==> config.mk <==
export PLATFORM = asap7
export DESIGN_NAME = instruction_loader
export DESIGN_NICKNAME = d
export VERILOG_FILES = /design/src/rtl/instruction_loader.sv
export SDC_FILE = /design/constraint.sdc
export NUM_CORES = 1
export LEC_CHECK = 0
export ABC_AREA = 1
export BUFFER_PORTS_ARGS = -buffer_cell BUFx4_ASAP7_75t_R
export CORE_ASPECT_RATIO = 2
export CORE_UTILIZATION = 35
export CORNER = BC
export CTS_CLUSTER_DIAMETER = 5
export CTS_CLUSTER_SIZE = 16
export DETAILED_ROUTE_END_ITERATION = 16
export PLACE_DENSITY_LB_ADDON = 0.25
export SETUP_SLACK_MARGIN = 30.0
export SYNTH_ARGS = -nofsm -noshare
export SYNTH_HDL_FRONTEND = slang
export SYNTH_SLANG_ARGS = --single-unit
==> constraint.sdc <==
# times in ps, capacitances in fF
create_clock -name clk -period 212 [get_ports clk]
set_input_delay 42.4 -clock clk [delete_from_list [all_inputs] [get_ports clk]]
set_output_delay 42.4 -clock clk [all_outputs]
set_load 2 [all_outputs]
==> src/rtl/instruction_loader.sv <==
// Byte-serial program loader: assembles big-endian byte pairs into 16-bit
// instruction words and writes them to sequential instruction memory addresses.
module instruction_loader #(
    parameter logic [15:0] BASE_ADDR = 16'h0000,
    parameter int          DEPTH     = 256
) (
    input  logic        clk,
    input  logic        rst,
    input  logic        start,
    input  logic [8:0]  word_count,
    input  logic [7:0]  byte_in,
    input  logic        byte_valid,
    output logic        byte_ready,
    output logic        mem_we,
    output logic [15:0] mem_address,
    output logic [15:0] mem_data,
    output logic        busy,
    output logic        done,
    output logic        error
);

    typedef enum logic [1:0] {
        IDLE   = 2'd0,
        GET_HI = 2'd1,
        GET_LO = 2'd2,
        WRITE  = 2'd3
    } state_t;

    localparam logic [9:0] DEPTH_W = 10'(DEPTH);

    state_t      r_state;
    state_t      w_state_next;
    logic [8:0]  r_index;
    logic [8:0]  r_count;
    logic [7:0]  r_hi;
    logic [7:0]  r_lo;
    logic        r_done;
    logic        r_error;

    logic        w_accept;
    logic        w_count_zero;
    logic        w_count_over;
    logic        w_start_ok;
    logic [8:0]  w_index_inc;
    logic        w_last_word;

    assign w_accept     = byte_valid & byte_ready;
    assign w_count_zero = (word_count == 9'd0);
    assign w_count_over = ({1'b0, word_count} > DEPTH_W);
    assign w_start_ok   = start & ~w_count_zero & ~w_count_over;
    assign w_index_inc  = r_index + 9'd1;
    assign w_last_word  = (w_index_inc == r_count);

    // Next-state and per-state outputs.
    always_comb begin
        w_state_next = r_state;
        byte_ready   = 1'b0;
        busy         = 1'b0;
        mem_we       = 1'b0;
        case (r_state)
            IDLE: begin
                if (w_start_ok) begin
                    w_state_next = GET_HI;
                end
            end
            GET_HI: begin
                byte_ready = 1'b1;
                busy       = 1'b1;
                if (w_accept) begin
                    w_state_next = GET_LO;
                end
            end
            GET_LO: begin
                byte_ready = 1'b1;
                busy       = 1'b1;
                if (w_accept) begin
                    w_state_next = WRITE;
                end
            end
            WRITE: begin
                busy         = 1'b1;
                mem_we       = 1'b1;
                w_state_next = w_last_word ? IDLE : GET_HI;
            end
            default: begin
                w_state_next = IDLE;
            end
        endcase
    end

    always_ff @(posedge clk) begin
        if (rst) begin
            r_state <= IDLE;
            r_index <= 9'd0;
            r_count <= 9'd0;
            r_hi    <= 8'd0;
            r_lo    <= 8'd0;
            r_done  <= 1'b0;
            r_error <= 1'b0;
        end else begin
            r_state <= w_state_next;
            case (r_state)
                IDLE: begin
                    // Rejected and empty sessions resolve here without leaving IDLE.
                    if (start) begin
                        if (w_count_zero) begin
                            r_done  <= 1'b1;
                            r_error <= 1'b0;
                        end else if (w_count_over) begin
                            r_done  <= 1'b0;
                            r_error <= 1'b1;
                        end else begin
                            r_done  <= 1'b0;
                            r_error <= 1'b0;
                            r_index <= 9'd0;
                            r_count <= word_count;
                        end
                    end
                end
                GET_HI: begin
                    if (w_accept) begin
                        r_hi <= byte_in;
                    end
                end
                GET_LO: begin
                    if (w_accept) begin
                        r_lo <= byte_in;
                    end
                end
                WRITE: begin
                    r_index <= w_index_inc;
                    if (w_last_word) begin
                        r_done <= 1'b1;
                    end
                end
                default: begin
                end
            endcase
        end
    end

    // Address arithmetic is 16-bit, so sessions near the top of memory wrap.
    assign mem_address = BASE_ADDR + {7'd0, r_index};
    assign mem_data    = {r_hi, r_lo};
    assign done        = r_done;
    assign error       = r_error;

endmodule

==> results of run 1 <==
[final cells by class]
cell class | instances | area, um^2
inverters | 60 | 2.770
fillers | 554 | 47.91
flip-flops and latches | 38 | 11.10
clock inverters | 1 | 0.07290
tie cells | 7 | 0.3062
clock buffers | 7 | 0.9769
repair buffers | 80 | 8.121
well taps | 100 | 2.916
multi-input cells | 162 | 17.69
[worst max-delay path, cell delays in order (launching register included)]
cell and delay [ps]:
DFFHQNx1 46, NOR2x2 19, BUFx3 19, AOI21x1 12
NOR2x2 11, XOR2x1 19, NOR2x1 15, NAND2x1 9
NOR2x1 10, NAND3x1 9, AOI21x1 9
[report_power, final]
| group | total (mW) | switching [mW] | internal [mW] |
|---|---|---|---|
| Sequential | 0.367 | 0.0231 | 0.344 |
| Combinational | 0.376 | 0.179 | 0.197 |
| Clock | 0.219 | 0.0965 | 0.122 |
[how the worst max path moves through the flow]
stage | from | end | slack, ps | cells after the start
2_1_floorplan | r_index[1] | done | 16 | 10
3_3_place_gp | word_count[0] | r_count[0] | 2 | 8
3_5_place_dp | word_count[0] | r_count[0] | 0.7 | 8
4_1_cts | r_state[0] | mem_we | 20 | 4
5_1_grt | r_index[0] | done | 13 | 10
6_report | r_index[0] | done | 21 | 10
[through the flow]
step	setup slack, ps	cell area [um^2]	hold WS, ps
floorplan	15.99	33.13	37.13
global placement	1.853	40.40	46.68
detailed placement	0.6963	40.40	46.75
CTS	19.54	43.10	7.734
global route	13.37	43.94	6.775
finish	20.91	43.94	8.840
[state kept, by name, indices dropped and copies added, names as in the netlist]
name     count
r_state      2
r_hi         8
r_lo         8
r_count      9
r_index      9
done         1
error        1
[cell usage in the layout (no fill, tap or decap), types with 3 or more instances in the layout]
cell type	synthesis	final
INVx2	4	8
NAND2x2	3	3
TIELOx1	1	7
OAI21x1	12	12
XOR2x1	3	3
NOR2x2	4	6
BUFx6f	3	7
XOR2x2	4	4
NOR2x1	17	15
DFFHQNx1	38	37
AND3x1	5	4
OA211x2	25	25
AND2x2	20	19
NAND3x1	7	6
AO21x1	11	11
NAND2x1	36	36
AOI21x1	10	10
BUFx3	1	26
BUFx4	0	50
INVx1	56	51
[cells by family after synthesis]
logic type             count (synthesis)
AO/OA/AOI/OAI                         58
other                                  1
flip-flops                            38
XOR/XNOR                               8
AND/OR/NAND/NOR                       96
buffers and inverters                 80
[repair_timing]
item,in CTS,in global routing
setup buffers,13,5
endpoints found under the setup margin,9,18
resized for setup,11,14
pin swaps,9,5
[routing by layer]
layer / GRT usage [%] / wire [um]
M6: 0 / 0
M5: 2.925 / 37
M3: 14.94 / 378
M7: 0 / 0
M4: 2.337 / 46
M2: 9.417 / 201
==> metrics.txt, run 1 <==
Synth cell types=24; Final Max Slew Viols=0; Post-Syn Area=32.81 um^2; Compound-Gate Fraction of Synth Area=19.64%; ANT cells=0; Total Nets Final=375; cell with the most instances after synthesis=INVx1; routed wire length=663 um; die height=15.69 um; Max IR drop VDD=4.812 mV; DR vias=2337; TritonCTS buffer count=5; Post-Route Skew=1.846 ps; Power Dens Cells=21890 nW/um^2; RSZ-0062 raised after global routing=true; post-synthesis xor/xnor area fraction=4.044%; Yosys reg bits=38; Adder-Cell Fraction of Synth Area=0%; largest area contributor in the netlist=DFFHQNx1; Remaining Overflow, GRT=0; Worst Tran Pin Value=62.23 ps; antenna-violating nets left=0; clock latency on the worst-skew pair=42 ps; Pre-antenna DRT Iters=2; main combinational cell family by area after synthesis=simple AND/OR/NAND/NOR gates; Reg clk slew, reported paths=18 ps; Area contributors post-synth=DFFHQNx1 (34%), NAND2x1 (9.6%), OA211x2 (8.9%), INVx1 (7.5%), AND2x2 (5.3%); sequential share of the synthesized area=33.78%; I/O Pins=58; Final Hold Viols=0; Mapped Cells=281; CTS tree=done; final std cells w/o fill=455; IO Port Bufs=50; Max Fclk=5233 MHz; CP Capture Type=flip-flop; largest net degree at the start of global routing=38; maximum clock path buffer count=2; normalized max-slew margin=80.55%; share of layout cells above drive strength 1=44.79%; Detailed Place HPWL=525.8 um; total track usage=6.193%; worst r2r src=r_index[0]; share of the synthesized area in the top cell type=33.78%; per-cell routed wire length=1.457 um; Util after Layout=47.84%; die area=138.8 um^2; WHS Endpoint=r_state[0]; die width=8.845 um; clock root buffer=BUFx4; Final Power=0.9620 mW; CP Launch Type=flip-flop; final setup fails=0; Area growth syn-to-layout=33.96%; vias per cell=5.136; simple-gate share of the synthesized area=28.93%; placer congestion estimate=0.5587; FF-to-FF path depth=10; final clock period utilization by the worst path=90.14%; async set-reset flop share out of synthesis=0%; status=complete, no violations; H-tree levels=2; crit path max fanout=5; max-cap violation count=0; FF-to-FF End=done; Synth top cells by count=INVx1 (56), DFFHQNx1 (38), NAND2x1 (36); leakage=30.72 nW; YS warnings=1; Syn Area/Cell=0.1167 um^2; crit path DAT=224 ps; drc violations=0; Critical Path RT=245 ps; DR iter-0 viols=24; hold path depth=2; R2R Setup Slk=21 ps; Setup TNS=0 ps; DP Cell Count=429; vias in the first global route=2406; Min-Delay Path Class=in -> reg; Sink Count=38; Synth Flop Type=DFFHQNx1; hold path startpoint=rst; core area=91.85 um^2; global-route wire length before repair=1064 um; hold_buf cts=0; Rows=50; crit path time final=191.1 ps; Setup CP Type=reg -> reg; initial core utilization=35.71%
Power figures use the tool's default switching activity.
==> run 2: changes to the inputs <==
--- a/config.mk
+++ b/config.mk
@@ -7,6 +7,8 @@
 export LEC_CHECK = 0
 export ABC_AREA = 1
 export BUFFER_PORTS_ARGS = -buffer_cell BUFx4_ASAP7_75t_R
+export CELL_PAD_IN_SITES_DETAIL_PLACEMENT = 0
+export CELL_PAD_IN_SITES_GLOBAL_PLACEMENT = 1
 export CORE_ASPECT_RATIO = 2
 export CORE_UTILIZATION = 35
 export CORNER = BC
==> run 2 against run 1 <==
Effect of this change:
- flip-flop and latch count unchanged
- setup slack gained 0.71 ps
- fmax increased by 0.37%
- cell count down 1.8%
- global-route usage shrank 0.072 points
- sequential power hardly changed
- clock power shrank 28%
- largest power group unchanged
- highest routed layer unchanged
- wire length decreased by 2.6%
==> metrics.txt, run 2 (synthesized netlist as in run 1, its figures left out) <==
Setup TNS=0 ps; hold path depth=2; Critical Path Sink=done; Remaining Overflow, GRT=0; Detailed Place HPWL=518.4 um; global-route wire length before repair=1048 um; clock latency on the worst-skew pair=42 ps; CP Capture Type=flip-flop; finished layout cell area=42.57 um^2; Total Nets Final=368; CP Launch Type=flip-flop; per-cell routed wire length=1.445 um; vias in the first global route=2289; FF-to-FF End=done; FF-to-FF path depth=9; Setup CP Type=reg -> reg; Critical Path Stages=9; cell mode on critical path=NOR2x2; die width=8.845 um; status=complete, no violations; final clock period utilization by the worst path=89.80%; ANT cells=0; crit path DAT=223 ps; leading cell types in the layout, fill and taps excluded=INVx1 (53), BUFx4 (52), DFFHQNx1 (37), NAND2x1 (36), OA211x2 (25); RSZ-0062 raised after global routing=true; commonest non-fill, non-tap cell in the layout=INVx1; DR iter-0 viols=26; CTS tree=done; Critical Path Start=r_index[0]; H-tree levels=2; max-cap violation count=0; hold_buf cts=0; Area growth syn-to-layout=29.78%; crit path cell chain=NOR2x2 > NAND2x2 > NOR2x2 > XOR2x1 > XOR2x2 > INVx2 > NOR2x1 > NAND3x1 > AOI21x1; share of layout cells above drive strength 1=42.65%; die area=138.8 um^2; R2R Setup Slk=22 ps; Critical Path RT=245 ps; normalized max-slew margin=77.43%; Sink Count=38; largest net degree at the start of global routing=38; final setup fails=0; placer congestion estimate=0.5369; leakage=28.76 nW; Pre-antenna DRT Iters=3; clock root buffer=BUFx4; I/O Pins=58; crit path time final=190.4 ps; total track usage=6.121%; Min-Delay Path Class=in -> reg; Max Fclk=5253 MHz; IO Port Bufs=50; DR vias=2258; DP Cell Count=430; Rows=50; Post-Route Skew=2.387 ps; crit-path leading delay family=simple AND/OR/NAND/NOR gates; dpl cell area=40.49 um^2; Power Dens Cells=20990 nW/um^2; largest registers=r_count (9), r_index (9); Final Hold Viols=0; initial core utilization=35.71%; die height=15.69 um; Buf/Inv on CP=1; Final Max Slew Viols=0; antenna-violating nets left=0; vias per cell=5.051; Max IR drop VDD=3.526 mV; core area=91.85 um^2; maximum clock path buffer count=2; routed wire length=646 um; drc violations=0; Worst Tran Pin Value=72.22 ps; Reg clk slew, reported paths=17 ps; crit-path max cell delay=46 ps; final std cells w/o fill=447; TritonCTS buffer count=5; crit path max fanout=5; Worst path slowest cell=DFFHQNx1; Min Hold Slack=8.787 ps; worst r2r src=r_index[0]
-- run 2: cell count changes in the layout (fill, tap and decap cells not counted), sizes merged --
| cell | previous run | this run |
|---|---|---|
| BUF | 87 | 80 |
| INV | 61 | 60 |
-- run 2: worst min path at each step --
| stage | startpoint | endpoint | slack [ps] |
|---|---|---|---|
| after global placement | done | done | 49 |
| after global routing | rst | r_state[0] | 6 |
| after detailed placement | done | done | 48 |
| final | rst | r_state[0] | 9 |
| after floorplan | rst | r_state[0] | 37 |
| after CTS | rst | r_state[0] | 8 |
-- run 2: layout make-up --
cell class	instances	area, um^2
tie	7	0.3062
sequential	38	11.10
inverter	60	2.741
timing repair buffer	73	7.305
clock buffer	7	0.6561
fill	526	49.28
multi-input combinational	162	17.55
tap	100	2.916
-- run 2: power breakdown --
part | internal [mW] | switching, mW
registers | 0.344 | 0.0225
logic | 0.193 | 0.177
clock network | 0.0688 | 0.0881
total | 0.606 | 0.288
-- run 2: worst reg2reg max path, stage delays in order (launching register included) --
cell and delay [ps]:
DFFHQNx1 46, NOR2x2 20, NAND2x2 16, NOR2x2 15, XOR2x1 23, XOR2x2 29, INVx2 6, NOR2x1 9
NAND3x1 9, AOI21x1 9
-- run 2: routing by layer --
metal / GRT usage (%) / vias up / routed length, um
M3: 13.95 / 83 / 359
M5: 2.865 / 0 / 33
M4: 2.606 / 30 / 43
M1: - / 982 / -
M6: 0 / 0 / 0
M7: 0 / - / 0
M2: 10.06 / 1163 / 210
-- run 2: timing repair --
action,in CTS,in global routing
setup endpoints to repair,7,19
pin swaps,1,7
setup buffers,7,3
gates resized for setup,13,5
-- run 2: metrics by stage --
stage | setup slack (ps) | util [%] | power (mW)
after floorplan | 15.99 | - | 0.6137
after detailed placement | -0.07490 | 44.08 | 0.7096
final | 21.62 | 46.35 | 0.8937
after CTS | 19.84 | 45.87 | 0.8907
after global placement | 1.790 | 44.08 | 0.7096
after global routing | 15.20 | 46.35 | 0.9245
==> run 3: changes to the inputs <==
--- a/config.mk
+++ b/config.mk
@@ -15,7 +15,8 @@
 export CTS_CLUSTER_DIAMETER = 5
 export CTS_CLUSTER_SIZE = 16
 export DETAILED_ROUTE_END_ITERATION = 16
-export PLACE_DENSITY_LB_ADDON = 0.25
+export HOLD_SLACK_MARGIN = 10.0
+export PLACE_DENSITY_LB_ADDON = 0.12
 export SETUP_SLACK_MARGIN = 30.0
 export SYNTH_ARGS = -nofsm -noshare
 export SYNTH_HDL_FRONTEND = slang
==> run 3 against run 2 <==
Effect of this change:
- non-clock buffer count is 2 higher
- clock skew down 0.35 ps
- cell count is 0.67% higher
- largest cell class unchanged
==> metrics.txt, run 3 (synthesized netlist as in run 1, its figures left out) <==
fillcell total=539; largest registers=r_count (9), r_index (9); Post-Route Skew=2.042 ps; Max IR drop VDD=6.020 mV; Max Fclk=5191 MHz; vias per cell=5.087; status=complete, no violations; drc violations=0; Area growth syn-to-layout=31.56%; Setup CP Type=reg -> out; normalized max-slew margin=79.38%; Min Hold Slack=20.24 ps; total track usage=6.180%; Remaining Overflow, GRT=0; ANT cells=0; vias in the first global route=2279; share of layout cells above drive strength 1=42.00%; Power Dens Cells=22750 nW/um^2; Detailed Place HPWL=521.3 um; Pre-antenna DRT Iters=4; hold path startpoint=rst; per-cell routed wire length=1.456 um; placer congestion estimate=0.5163; hold path depth=3; core area=91.85 um^2; DR vias=2289; TritonCTS buffer count=5; CP Launch Type=flip-flop; leading cell types in the layout, fill and taps excluded=INVx1 (54), BUFx4 (54), DFFHQNx1 (38), NAND2x1 (36), OA211x2 (25); die width=8.845 um; DR iter-0 viols=43; Rows=50; RSZ-0062 raised after global routing=true; Sink Count=38; post-place setup slack=3.644 ps; clock root buffer=BUFx4; max-cap violation count=0; antenna-violating nets left=0; H-tree levels=2; final setup fails=0; initial core utilization=35.71%; Critical Path RT=170 ps; FF-to-FF End=done; die area=138.8 um^2; IO Port Bufs=50; I/O Pins=58; Total Nets Final=370; clock latency on the worst-skew pair=42 ps; final clock period utilization by the worst path=90.87%; worst r2r src=r_index[1]; worst setup margin=19.35 ps; crit path time final=192.6 ps; leakage=29.19 nW; largest net degree at the start of global routing=38; crit path max fanout=5; routed wire length=655 um; FF-to-FF path depth=9; Worst Tran Pin Value=65.97 ps; die height=15.69 um; global-route wire length before repair=1066 um; Final Max Slew Viols=0; CP Capture Type=output pin; maximum clock path buffer count=2; Reg clk slew, reported paths=18 ps; Final Hold Viols=0; crit path DAT=150 ps; Util after Layout=46.98%; Min-Delay Path Class=in -> reg; R2R Setup Slk=20 ps; CTS tree=done; Setup TNS=0 ps; WHS Endpoint=r_state[0]
## run 3: cell types whose count changed in the layout (fill, tap and decap cells not counted), sizes merged
cell	change
BUF	+3
## run 3: cell type report
| type | instances | area (um^2) | area share [%] |
|---|---|---|---|
| well taps | 100 | 2.916 | 6.757 |
| tie cells | 7 | 0.3062 | 0.7095 |
| multi-input cells | 162 | 17.32 | 40.14 |
| flip-flops and latches | 38 | 11.08 | 25.68 |
| clock buffers | 8 | 1.298 | 3.007 |
| inverters | 60 | 2.712 | 6.284 |
| repair buffers | 75 | 7.523 | 17.43 |
## run 3: metal layers
metal / wire length (um) / up-vias / global-route usage (%) / share of wire, %
M1: - / 986 / - / -
M2: 222 / 1182 / 10.77 / 34
M3: 347 / 90 / 13.60 / 53
M4: 50 / 31 / 2.726 / 7.6
M5: 34 / 0 / 2.774 / 5.2
M6: 0 / 0 / 0 / 0
M7: 0 / - / 0 / 0
## run 3: what timing repair did
item | in CTS | in global routing
pin swaps | 3 | 4
setup buffers | 6 | 7
endpoints found under the hold margin | 1 | 0
endpoints found under the setup margin | 7 | 19
resized for setup | 4 | 2
hold buffers | 1 | 0
## run 3: worst max-delay path by stage
stage,start,endpoint,slack [ps],cells after the start
floorplan,r_index[1],done,16,10
finish,r_state[1],mem_we,19,3
global placement,word_count[0],r_count[0],5,8
CTS,r_index[1],done,17,9
detailed placement,word_count[0],r_count[0],4,8
global route,r_index[1],done,12,9
## run 3: report_power, final
group	switching (mW)	internal [mW]	leakage, nW
clock network	0.0988	0.162	1.15
registers	0.0218	0.343	6.22
logic	0.171	0.184	21.8
total	0.292	0.690	29.2
## run 3: metrics by stage
step	cell area [um^2]	power [mW]	cells
finish	43.16	0.9816	450
global route	43.16	1.014	450
floorplan	33.13	0.6137	287
global placement	40.37	0.7100	428
CTS	42.46	0.9777	443
detailed placement	40.37	0.7098	428
## run 3: worst max-delay path, cell delays in order, from the launching register on
cell	delay (ps)
DFFHQNx1	53
NOR2x2	19
BUFx6f	16
BUFx4	18
